<file path="src/rtl/fir_mac_sequencer.sv">
// Time-multiplexed FIR: one shared unsigned MAC stepped across TAPS coefficients per sample,
// with a circular sample delay line, runtime coefficient writes and valid/ready handshakes.
module fir_mac_sequencer #(
  parameter int DATA_W = 3,
  parameter int COEF_W = 3,
  parameter int TAPS   = 3,
  parameter int ACC_W  = 9,
  localparam int AW    = (TAPS > 1) ? $clog2(TAPS) : 1
) (
  input  logic              i_CLK,
  input  logic              i_RST,
  input  logic [DATA_W-1:0] i_x,
  input  logic              i_x_valid,
  output logic              o_x_ready,
  output logic [ACC_W-1:0]  o_y,
  output logic              o_y_valid,
  input  logic              i_y_ready,
  input  logic              i_coef_we,
  input  logic [AW-1:0]     i_coef_addr,
  input  logic [COEF_W-1:0] i_coef_data,
  output logic              o_coef_err,
  output logic              o_busy
);

  typedef enum logic [1:0] {S_IDLE, S_MAC, S_DONE} state_t;

  localparam logic [AW-1:0] LAST   = AW'(TAPS - 1);
  localparam logic [AW:0]   TAPS_W = (AW + 1)'(TAPS);

  state_t            r_state;
  logic [DATA_W-1:0] r_delay [TAPS];
  logic [COEF_W-1:0] r_coef  [TAPS];
  logic [AW-1:0]     r_wr_ptr;
  logic [AW-1:0]     r_newest_ptr;
  logic [AW-1:0]     r_idx;
  logic [ACC_W-1:0]  r_acc;
  logic [ACC_W-1:0]  r_y;
  logic              r_y_valid;
  logic              r_coef_err;

  logic              w_accept;
  logic              w_coef_ok;
  logic [AW-1:0]     w_rd_ptr;
  logic [ACC_W-1:0]  w_prod;
  logic [ACC_W-1:0]  w_sum;

  // (newest - off) mod TAPS without a divider; one wrap correction is enough since off < TAPS.
  function automatic logic [AW-1:0] tap_ptr(input logic [AW-1:0] newest,
                                            input logic [AW-1:0] off);
    logic [AW:0] diff;
    diff = {1'b0, newest} - {1'b0, off};
    if (newest < off) diff = diff + TAPS_W;
    return diff[AW-1:0];
  endfunction

  assign w_accept  = (r_state == S_IDLE) && i_x_valid;
  assign w_coef_ok = (r_state == S_IDLE) && ({1'b0, i_coef_addr} < TAPS_W);
  assign w_rd_ptr  = tap_ptr(r_newest_ptr, r_idx);
  assign w_prod    = ACC_W'(r_coef[r_idx]) * ACC_W'(r_delay[w_rd_ptr]);
  assign w_sum     = r_acc + w_prod;

  always_ff @(posedge i_CLK or posedge i_RST) begin
    if (i_RST) begin
      r_state      <= S_IDLE;
      for (int i = 0; i < TAPS; i++) begin
        r_delay[i] <= '0;
        r_coef[i]  <= '0;
      end
      r_wr_ptr     <= '0;
      r_newest_ptr <= '0;
      r_idx        <= '0;
      r_acc        <= '0;
      r_y          <= '0;
      r_y_valid    <= 1'b0;
      r_coef_err   <= 1'b0;
    end else begin
      r_coef_err <= i_coef_we && !w_coef_ok;
      if (i_coef_we && w_coef_ok) r_coef[i_coef_addr] <= i_coef_data;

      case (r_state)
        S_IDLE: begin
          if (w_accept) begin
            r_delay[r_wr_ptr] <= i_x;
            r_newest_ptr      <= r_wr_ptr;
            r_wr_ptr          <= (r_wr_ptr == LAST) ? '0 : r_wr_ptr + 1'b1;
            r_acc             <= '0;
            r_idx             <= '0;
            r_state           <= S_MAC;
          end
        end
        S_MAC: begin
          r_acc <= w_sum;
          if (r_idx == LAST) begin
            r_y       <= w_sum;
            r_y_valid <= 1'b1;
            r_state   <= S_DONE;
          end else begin
            r_idx <= r_idx + 1'b1;
          end
        end
        S_DONE: begin
          // o_y deliberately keeps its value after the handshake.
          if (i_y_ready) begin
            r_y_valid <= 1'b0;
            r_state   <= S_IDLE;
          end
        end
        default: r_state <= S_IDLE;
      endcase
    end
  end

  assign o_x_ready  = (r_state == S_IDLE);
  assign o_busy     = (r_state != S_IDLE);
  assign o_y        = r_y;
  assign o_y_valid  = r_y_valid;
  assign o_coef_err = r_coef_err;

endmodule

</file>
<file path="config.mk">
export PLATFORM = ihp-sg13g2
export DESIGN_NAME = fir_mac_sequencer
export DESIGN_NICKNAME = d
export VERILOG_FILES = /design/src/rtl/fir_mac_sequencer.sv
export SDC_FILE = /design/constraint.sdc
export NUM_CORES = 1
export LEC_CHECK = 0
export ABC_AREA = 1
export BUFFER_PORTS_ARGS = -buffer_cell sg13g2_buf_2
export CAP_MARGIN = 40
export CORE_MARGIN = 22
export CORE_UTILIZATION = 30
export CTS_CLUSTER_SIZE = 4
export DETAILED_ROUTE_END_ITERATION = 10
export GPL_TIMING_DRIVEN = 0
export RECOVER_POWER = 25
export SYNTH_ARGS = -nofsm -noshare
export SYNTH_HDL_FRONTEND = slang
export SYNTH_SLANG_ARGS = --single-unit
</file>
<file path="constraint.sdc">
create_clock -name i_CLK -period 1.9 [get_ports i_CLK]
set_input_delay 0.19 -clock i_CLK [delete_from_list [all_inputs] [get_ports i_CLK]]
set_output_delay 0.19 -clock i_CLK [all_outputs]
set_load 0.02 [all_outputs]
</file>
==> results of run 1 <==
-- worst max-delay path by stage --
| stage | from | to | slack, ns | depth (start not counted) |
|---|---|---|---|---|
| after CTS | r_idx[0]$_DFFE_PP0P_ | o_y[7]$_DFFE_PP0P_ | -0.28 | 24 |
| after floorplan | r_idx[0]$_DFFE_PP0P_ | o_y[7]$_DFFE_PP0P_ | -0.09 | 24 |
| after global routing | r_idx[0]$_DFFE_PP0P_ | r_acc[7]$_DFFE_PP0P_ | -0.62 | 23 |
| after detailed placement | r_idx[1]$_DFFE_PP0P_ | o_y[7]$_DFFE_PP0P_ | -0.53 | 23 |
| final | r_idx[0]$_DFFE_PP0P_ | r_acc[7]$_DFFE_PP0P_ | -0.42 | 23 |
| after global placement | r_idx[1]$_DFFE_PP0P_ | o_y[7]$_DFFE_PP0P_ | -0.37 | 22 |
-- cell usage after synthesis --
| cell | instances |
|---|---|
| nand2_1 | 62 |
| dfrbpq_1 | 46 |
| o21ai_1 | 46 |
| inv_1 | 41 |
| nand3_1 | 24 |
| nor2_1 | 22 |
| nand2_2 | 19 |
| a21oi_1 | 8 |
| nor2_2 | 8 |
| xnor2_1 | 7 |
| a22oi_1 | 4 |
| inv_2 | 4 |
| nand4_1 | 4 |
| nor2b_1 | 4 |
| a21oi_2 | 3 |
| mux2_1 | 3 |
| nand2b_1 | 3 |
| buf_1 | 2 |
| nor3_1 | 2 |
| a21o_1 | 1 |
| buf_16 | 1 |
| inv_4 | 1 |
| nand3b_1 | 1 |
| nor3_2 | 1 |
| xor2_1 | 1 |
-- repair_timing --
item	CTS	global route
setup endpoints to repair	14	16
gates resized for setup	19	2
pin swaps	22	18
hold endpoints to repair	0	0
setup buffers	80	16
-- stage by stage --
step	setup TNS [ns]	cell area (um2)	hold WS, ns	worst slack [ns]
5_1_grt	-8.48	5580	0.0715	-0.621
3_3_place_gp	-2.51	4850	0.279	-0.366
6_report	-5.42	5580	0.104	-0.419
4_1_cts	-2.91	5500	0.0916	-0.277
2_1_floorplan	-0.338	4620	0.266	-0.0878
3_5_place_dp	-4.47	4930	0.281	-0.533
-- flip-flops by register name (all words and copies together), names as in the netlist --
| register | flops |
|---|---|
| o_y | 9 |
| r_acc | 9 |
| r_coef | 9 |
| r_delay | 9 |
| r_idx | 2 |
| r_newest_ptr | 2 |
| r_state | 2 |
| r_wr_ptr | 2 |
| o_coef_err | 1 |
| o_y_valid | 1 |
-- kinds of logic (layout without fill, tap and decap cells) --
group	count (synthesis)	count (layout)	synth area share, %
AND/OR/NAND/NOR	150	150	27.7
AO/OA/AOI/OAI	62	62	12.8
buffers and inverters	49	160	7.00
flip-flops	46	46	48.9
XOR/XNOR	8	8	2.52
multiplexers	3	3	1.18
-- cell type report --
type | instances | area (um2)
buffer | 2 | 14.5
clock buffer | 9 | 131
clock inverter | 2 | 10.9
fill | 999 | 9400
inverter | 46 | 276
multi-input combinational | 223 | 2090
sequential | 46 | 2260
timing repair buffer | 101 | 800
-- worst max-delay path: stages, from the launching register on --
cell,delay (ns)
dfrbpq_2,0.25
nand2_2,0.09
nor2_2,0.10
nor2_2,0.07
nand2_2,0.06
buf_1,0.09
nand2_2,0.06
nand2_2,0.04
nand2_2,0.05
nor3_2,0.17
buf_1,0.11
nand2_1,0.08
nand2_2,0.07
xnor2_1,0.11
xnor2_1,0.14
nor2_2,0.06
o21ai_1,0.13
nand2_1,0.09
nand2_2,0.05
nand2_2,0.06
nand2_2,0.05
nand2_2,0.06
xnor2_1,0.12
o21ai_1,0.09
-- routing by layer --
| layer | wire (um) | GRT usage (%) | up-vias |
|---|---|---|---|
| Metal1 | - | - | 1284 |
| Metal2 | 4950 | 11.1 | 1017 |
| Metal3 | 3660 | 6.80 | 60 |
| Metal4 | 425 | 0.321 | 0 |
| Metal5 | 0 | 0 | - |
==> reports/results.txt, run 1 <==
# port buffers: 25
Status: complete, but fails checks
Post-synthesis net count: 331
Worst-path clk slew: 0.05 ns
Yosys top cell by area: dfrbpq_1
Worst EP arrival: 2.43 ns
NumNets Final: 442
TritonRoute pass-1 iters: 4
Post-route ant nets: 0
Area growth syn-to-layout: 20.9%
Via density: 5.50
Slew @ Worst Pin: 0.349 ns
Initial Utilization: 30.8%
Hold_sp: i_y_ready
Max H-tree Level: 3
Core area: 15,000 um2
Hold WC Path Type: input pin to register
Die Wd: 168 um
Initial antenna violation count: 0
Yosys warning count: 1
WHS Path Cells: 2
WS Path Type: register to register
Hold EP: o_y_valid$_DFFE_PP0P_
Area contributors post-synth: dfrbpq_1 (49%), nand2_1 (9.8%), o21ai_1 (9.0%), inv_1 (4.8%), nand3_1 (4.7%)
CTS Hold Buffers Added: 0
Fraction of layout cells with a size suffix above 1: 21.4%
Clock Path Buffers: 2
Distinct cells, synth: 25
Max-slew headroom: 86.1%
Drt total wl: 9040 um
Critical Path Sink Type: register
Internal reg-to-reg setup slack: -0.42 ns
Clock Root Buffer: buf_4
Failing checks: setup timing
Via count: 2,361
Non-filler instance count after layout: 429
Worst R2R Start: r_idx[0]$_DFFE_PP0P_
Row cnt: 32
Grt ovf: 0
Critical path startpoint category: register
Initial drt markers: 103
Endpoints failing hold: 0
Worst reg2reg path depth: 23
Die Ht: 168 um
Top-level I/O count: 26
Fin util: 37.2%
GRT Total Usage: 4.42%
Final worst slack: -0.419 ns
Post-route minimum period: 2.32 ns
Seq/Total Area, Yosys: 48.9%
Largest net degree at the start of global routing: 9
Routability cong.: 0.505
First-pass GRT wire length: 14,300 um
Achievable Freq: 431 MHz
Max FO, Critical Path: 5
R2r endpoint: r_acc[7]$_DFFE_PP0P_
Worst-Skew Late Latency: 0.24 ns
Synth Cell Area: 4610 um2
Synth Register Bits: 46
DRC: 0
Placed Cells: 354
Fin crit share: 122%
RSZ-0062 raised after global routing: yes
Commonest non-fill, non-tap cell in the layout: buf_1
Commonest non-fill, non-tap cells in the layout: buf_1 (74), nand2_1 (55), o21ai_1 (46)
Diode count: 0
Wirelength per Cell: 21.1 um
CP required: 2.01 ns
Max-fanout violation count: 0
Vias in the first global route: 2,400
CTS buffer count: 9
Fin. max-slew vios: 0
Die area: 28,200 um2
# Taps: 0
Syn avg cell area: 14.5 um2
HPWL after DPL: 6260 um
Max Clock Skew: 0.00409 ns
Final setup viols: 16
Area share of the largest cell type after synthesis: 48.9%
CTS sink count: 46
Max capacitance violation total: 0
CTS tree: done
Gate count of the mapped netlist: 318
Power of run 1 is not shown: default switching activity piles up to over one toggle a cycle in this logic, so the estimate is an artifact.
==> run 2, diff against run 1 <==
--- a/config.mk
+++ b/config.mk
@@ -14,6 +14,7 @@
 export DETAILED_ROUTE_END_ITERATION = 10
 export GPL_TIMING_DRIVEN = 0
 export RECOVER_POWER = 25
+export REMOVE_ABC_BUFFERS = 1
 export SYNTH_ARGS = -nofsm -noshare
 export SYNTH_HDL_FRONTEND = slang
 export SYNTH_SLANG_ARGS = --single-unit
==> run 2 against run 1 <==
Against the previous run:
- the flow still finishes with violations (setup timing)
- worst hold slack worse by 0.0018 ns
- clock skew about the same
- critical path depth rose by 1
- clock-buffer cell count unchanged
- critical path type unchanged
- via count decreased by 3.7%
- final area decreased by 2.4%
- maximum frequency increased by 1.6%
- non-clock buffer count shrank 23
- flip-flop and latch count is the same
==> reports/results.txt, run 2 (same netlist as run 1, synthesis figures left out) <==
Pwr Density: 864 nW/um2
Post-place instance area: 4860 um2 (-1.4%)
Fraction of layout cells with a size suffix above 1: 25.1% (+3.7 points)
CTS Hold Buffers Added: 0 (unchanged)
Fin util: 36.3% (-0.91 points)
TritonRoute pass-1 iters: 4 (unchanged)
Vias in the first global route: 2,424 (+1.0%)
Worst-path clk slew: 0.05 ns (about the same)
Pwr Total: 4700 uW
Max-fanout violation count: 0 (unchanged)
Core area: 15,000 um2 (unchanged)
Leak Pwr: 0.617 uW
Post-route ant nets: 0 (unchanged)
Row cnt: 32 (unchanged)
CP required: 2.01 ns (about the same)
Status: complete, but fails checks
Internal reg-to-reg setup slack: -0.38 ns (+0.04 ns)
Max FO, Critical Path: 5 (unchanged)
Worst R2R Start: r_idx[1]$_DFFE_PP0P_
GR peak layer: Metal2
Worst vdd ir: 17.7 mV
Commonest non-fill, non-tap cell in the layout: nand2_1
RSZ-0062 raised after global routing: yes
Diode count: 0 (unchanged)
Drt total wl: 8450 um (-6.6%)
Initial antenna violation count: 0 (unchanged)
Endpoints failing hold: 0 (unchanged)
Setup crit start: r_idx[1]$_DFFE_PP0P_
Area growth syn-to-layout: 18.0%
HPWL after DPL: 6230 um (-0.60%)
CP endpoint: o_y[7]$_DFFE_PP0P_
Metal4 Use GR: 0.273% (-0.048 points)
Slowest cell on crit path: dfrbpq_2
WHS Path Cells: 2 (unchanged)
CTS tree: done
CTS sink count: 46 (unchanged)
Grt ovf: 0 (unchanged)
Largest net degree at the start of global routing: 9 (unchanged)
Die Wd: 168 um (unchanged)
WS Path Type: register to register
Clock Path Buffers: 2 (unchanged)
Via density: 5.60 (+1.7%)
Post-route minimum period: 2.28 ns (-0.0374 ns)
Critical Path Sink Type: register
Worst-Skew Late Latency: 0.24 ns (about the same)
First-pass GRT wire length: 13,900 um (-2.3%)
Slowest stage delay, CP: 0.20 ns (-0.05 ns)
DRC: 0 (unchanged)
Max capacitance violation total: 0 (unchanged)
# Taps: 0 (unchanged)
Clock Root Buffer: buf_4
Wirelength per Cell: 20.8 um (-1.3%)
GR Util Metal3: 6.87% (+0.074 points)
CTS buffer count: 9 (unchanged)
Max H-tree Level: 3 (unchanged)
R2r endpoint: o_y[7]$_DFFE_PP0P_
Die Ht: 168 um (unchanged)
Achievable Freq: 438 MHz (+1.6%)
GRT Total Usage: 4.32% (-0.10 points)
Grt Metal2 use: 10.6% (-0.51 points)
Top-level I/O count: 26 (unchanged)
Routability cong.: 0.499 (-1.3%)
Critical path startpoint category: register
Worst reg2reg path depth: 24 (+4.3%)
Hold Slack: 0.102 ns (-0.00181 ns)
Worst path cell trace: buf_2 -> nor2_2 -> nor2_2 -> nor2_2 -> nand2_2 -> inv_2 -> nor2_2 -> a21oi_2 -> nand2_2 -> buf_1 -> nor2_2 -> buf_1 -> a21oi_2 -> xnor2_1 -> xnor2_1 -> nor2_2 -> o21ai_1 -> nand2_1 -> nand2_2 -> nand2_2 -> nand2_2 -> nand2_2 -> xnor2_1 -> o21ai_1
Final worst slack: -0.382 ns (+0.0374 ns)
Hold WC Path Type: input pin to register
Die area: 28,200 um2 (unchanged)
Worst EP arrival: 2.39 ns (-0.04 ns)
# port buffers: 25 (unchanged)
Initial drt markers: 151 (+47%)
Initial Utilization: 30.8% (unchanged)
Max Clock Skew: 0.00437 ns (+0.000278 ns)
Fin crit share: 120% (-2.0 points)
Slew @ Worst Pin: 0.348 ns (-0.000550 ns)
Failing checks: setup timing
Via count: 2,273 (-3.7%)
Worst slack, placed: -0.534 ns (-0.00115 ns)
Post-layout instance area: 5440 um2 (-2.4%)
Max-slew headroom: 86.1% (about the same)
NumNets Final: 419 (-5.2%)
Commonest non-fill, non-tap cells in the layout: nand2_1 (52), buf_1 (48), o21ai_1 (46)
Fin. max-slew vios: 0 (unchanged)
Final setup viols: 12 (-4)
==> run 2: per-layer routing <==
layer	vias up	wire length [um]
Metal2	991	4600
Metal3	45	3600
Metal1	1237	-
Metal4	0	255
Metal5	-	0
==> run 2: worst max-delay path: cells and delay by family (launching register included) <==
family	cells	cell delay [ns]
simple gates	13	0.88
compound gates	4	0.37
flops	1	0.20
xor+xnor	3	0.36
buf+inv	4	0.34
==> run 2: how the worst min path moves through the flow <==
stage / start / to / slack, ns
after global placement: r_acc[1]$_DFFE_PP0P_ / r_acc[1]$_DFFE_PP0P_ / 0.28
after floorplan: r_delay[8]$_DFFE_PP0P_ / r_delay[8]$_DFFE_PP0P_ / 0.27
after CTS: i_y_ready / o_y_valid$_DFFE_PP0P_ / 0.1
final: i_y_ready / o_y_valid$_DFFE_PP0P_ / 0.10
after global routing: i_y_ready / o_y_valid$_DFFE_PP0P_ / 0.07
after detailed placement: o_y[2]$_DFFE_PP0P_ / o_y[2]$_DFFE_PP0P_ / 0.28
==> run 2: per-stage QoR <==
stage | cells | setup TNS (ns)
after global placement | 340 | -3.61
final | 406 | -3.04
after CTS | 407 | -3.37
after floorplan | 315 | -0.639
after global routing | 406 | -5.82
after detailed placement | 351 | -4.40
==> run 2: what timing repair did <==
item	CTS	global route
pin swaps	19	29
setup buffers	62	41
gates cloned	0	0
gates resized for setup	16	18
setup endpoints to repair	13	16
==> run 2: power breakdown <==
group / total [uW] / switching (uW) / internal [uW]
Sequential: 2030 / 151 / 1870
Combinational: 2280 / 1360 / 919
Clock: 395 / 217 / 177
==> run 2: final cells by class <==
class                           instances  area, um2
Fill cell                             991       9540
Sequential cell                        46       2260
Multi-Input combinational cell        223       2120
Timing Repair Buffer                   80        653
Inverter                               46        267
Clock buffer                            9        131
Clock inverter                          2       10.9
(Power assumes the default switching activity.)
==> run 3, diff against run 2 <==
--- a/config.mk
+++ b/config.mk
@@ -7,7 +7,7 @@
 export LEC_CHECK = 0
 export ABC_AREA = 1
 export BUFFER_PORTS_ARGS = -buffer_cell sg13g2_buf_2
-export CAP_MARGIN = 40
+export CAP_MARGIN = 20
 export CORE_MARGIN = 22
 export CORE_UTILIZATION = 30
 export CTS_CLUSTER_SIZE = 4
@@ -15,6 +15,7 @@
 export GPL_TIMING_DRIVEN = 0
 export RECOVER_POWER = 25
 export REMOVE_ABC_BUFFERS = 1
+export SKIP_LAST_GASP = 1
 export SYNTH_ARGS = -nofsm -noshare
 export SYNTH_HDL_FRONTEND = slang
 export SYNTH_SLANG_ARGS = --single-unit
==> constraint.sdc (replaced) <==
create_clock -name i_CLK -period 1.9 [get_ports i_CLK]
set_input_delay 0.475 -clock i_CLK [delete_from_list [all_inputs] [get_ports i_CLK]]
set_output_delay 0.475 -clock i_CLK [all_outputs]
set_load 0.02 [all_outputs]
==> run 3 against run 2 <==
Against the previous run:
- the run still ends with setup timing unresolved
- first-iteration DRC count decreased by 6.0%
- wire length increased by 1.7%
- critical endpoint unchanged
- highest routed layer unchanged
- clock-buffer cell count unchanged
- largest cell class unchanged
==> reports/results.txt, run 3 (same netlist as run 1, synthesis figures left out) <==
Grt ovf: 0 (unchanged)
Metal3 routed WL: 3620 um (+0.56%)
Fin crit share: 120% (about the same)
CTS tree: done
Row cnt: 32 (unchanged)
CTS sink count: 46 (unchanged)
NumNets Final: 419 (unchanged)
Initial antenna violation count: 0 (unchanged)
Hold WC Path Type: register to register
Fraction of layout cells with a size suffix above 1: 25.4% (+0.25 points)
Final worst slack: -0.383 ns (-0.00131 ns)
Drt total wl: 8590 um (+1.7%)
Post-place instance area: 4860 um2 (unchanged)
GRT Total Usage: 4.34% (+0.021 points)
TritonRoute pass-1 iters: 4 (unchanged)
Slew @ Worst Pin: 0.378 ns (+0.0298 ns)
WL Metal4: 270 um (+5.9%)
Routability cong.: 0.499 (unchanged)
# port buffers: 25 (unchanged)
HPWL after DPL: 6230 um (unchanged)
Clock Path Buffers: 2 (unchanged)
Max FO, Critical Path: 4 (-1)
Initial Utilization: 30.8% (unchanged)
RSZ-0062 raised after global routing: yes
Via density: 5.61 (+0.26%)
Hold Slack: 0.289 ns (+0.187 ns)
Worst-Skew Late Latency: 0.24 ns (about the same)
DRC: 0 (unchanged)
Failing checks: setup timing
Max capacitance violation total: 0 (unchanged)
Diode count: 0 (unchanged)
Leak Pwr: 0.617 uW (about the same)
Worst vdd ir: 17.7 mV (+0.13%)
Metal2 WL: 4700 um (+2.3%)
Initial drt markers: 142 (-6.0%)
Commonest non-fill, non-tap cells in the layout: nand2_1 (52), buf_1 (48), o21ai_1 (46)
Post-route minimum period: 2.28 ns (+0.00131 ns)
Max-slew headroom: 84.9% (-1.2 points)
Die area: 28,200 um2 (unchanged)
Die Wd: 168 um (unchanged)
Die Ht: 168 um (unchanged)
Clock Root Buffer: buf_4
Fin. max-slew vios: 0 (unchanged)
Endpoints failing hold: 0 (unchanged)
Commonest non-fill, non-tap cell in the layout: nand2_1
CP required: 2.01 ns (about the same)
Via count: 2,279 (+0.26%)
Max Clock Skew: 0.00423 ns (-0.000139 ns)
Achievable Freq: 438 MHz (about the same)
Max H-tree Level: 3 (unchanged)
CTS buffer count: 9 (unchanged)
Area growth syn-to-layout: 18.0% (about the same)
First-pass GRT wire length: 13,900 um (+0.16%)
Core area: 15,000 um2 (unchanged)
Worst-path clk slew: 0.05 ns (about the same)
WHS Path Cells: 2 (unchanged)
Pwr Density: 866 nW/um2 (+0.18%)
WS Path Type: register to register
Critical Path Sink Type: register
Max-fanout violation count: 0 (unchanged)
Post-layout instance area: 5440 um2 (about the same)
Status: complete, but fails checks
# Taps: 0 (unchanged)
Worst reg2reg path depth: 23 (-4.2%)
Vias in the first global route: 2,411 (-0.54%)
Wirelength per Cell: 21.2 um (+1.7%)
Post-route ant nets: 0 (unchanged)
Final setup viols: 12 (unchanged)
Largest net degree at the start of global routing: 9 (unchanged)
Worst EP arrival: 2.39 ns (about the same)
Critical path startpoint category: register
Top-level I/O count: 26 (unchanged)
[run 3: cell types whose count changed in the layout (fill, tap and decap cells not counted)]
| cell | change |
|---|---|
| inv_1 | -1 |
| inv_2 | +1 |
[run 3: cell type report]
class	count	area, um2
Clock inverter	2	10.9
Clock buffer	9	131
Inverter	46	269
Sequential cell	46	2260
Timing Repair Buffer	80	653
Fill cell	989	9540
Multi-Input combinational cell	223	2120
[run 3: worst paths after layout]
kind / start / end / slack (ns)
worst max-delay path: r_idx[1]$_DFFE_PP0P_ / o_y[7]$_DFFE_PP0P_ / -0.38
worst min-delay path: o_y[2]$_DFFE_PP0P_ / o_y[2]$_DFFE_PP0P_ / 0.29
worst max register to register: r_idx[1]$_DFFE_PP0P_ / o_y[7]$_DFFE_PP0P_ / -0.38
worst min register to register: o_y[2]$_DFFE_PP0P_ / o_y[2]$_DFFE_PP0P_ / 0.29
max in group asynchronous: i_RST / r_acc[1]$_DFFE_PP0P_ / 0.59
min in group asynchronous: i_RST / r_acc[6]$_DFFE_PP0P_ / 0.79
[run 3: metrics by stage]
step / utilization, % / std cells / TNS, ns / setup slack (ns) / power, uW
final: 36.3 / 406 / -3.02 / -0.383 / 4710
after global routing: 36.3 / 406 / -5.72 / -0.580 / 5090
after CTS: 35.9 / 407 / -3.51 / -0.297 / 4560
after detailed placement: 32.4 / 351 / -4.40 / -0.534 / 3880
after global placement: 31.9 / 340 / -3.61 / -0.467 / 3800
after floorplan: - / 315 / -0.639 / -0.138 / 3420
[run 3: power by group]
group          total, uW  switching, uW  internal (uW)
clock network        395            217            177
registers           2030            151           1870
logic               2290           1380            914
[run 3: worst max-delay path, cell delays in order, from the launching register on]
cell and delay [ns]:
dfrbpq_2 0.20, buf_2 0.09, nor2_2 0.06, nor2_2 0.05, nor2_2 0.09, buf_1 0.08, nand3_1 0.10, nand2_2 0.05
nand2_1 0.08, nand3_1 0.10, nand2_2 0.10, buf_1 0.09, a21oi_2 0.07, xnor2_1 0.11, xnor2_1 0.14, nor2_2 0.05
o21ai_1 0.13, nand2_1 0.10, nand2_2 0.06, nand2_2 0.06, nand2_2 0.05, nand2_2 0.06, xnor2_1 0.12, o21ai_1 0.10
[run 3: repair_timing]
item / CTS / global route
resized for setup: 12 / 21
setup endpoints to repair: 13 / 16
hold buffers: 0 / 0
setup buffers: 62 / 37
cloned: 0 / 0
endpoints found under the hold margin: 0 / 0
pin swaps: 18 / 33
[run 3: layer usage]
| layer | share of wire, % | vias up | track usage [%] |
|---|---|---|---|
| Metal1 | - | 1239 | - |
| Metal2 | 55 | 997 | 11.2 |
| Metal3 | 42 | 43 | 6.60 |
| Metal4 | 3.1 | 0 | 0.128 |
| Metal5 | 0 | - | 0 |
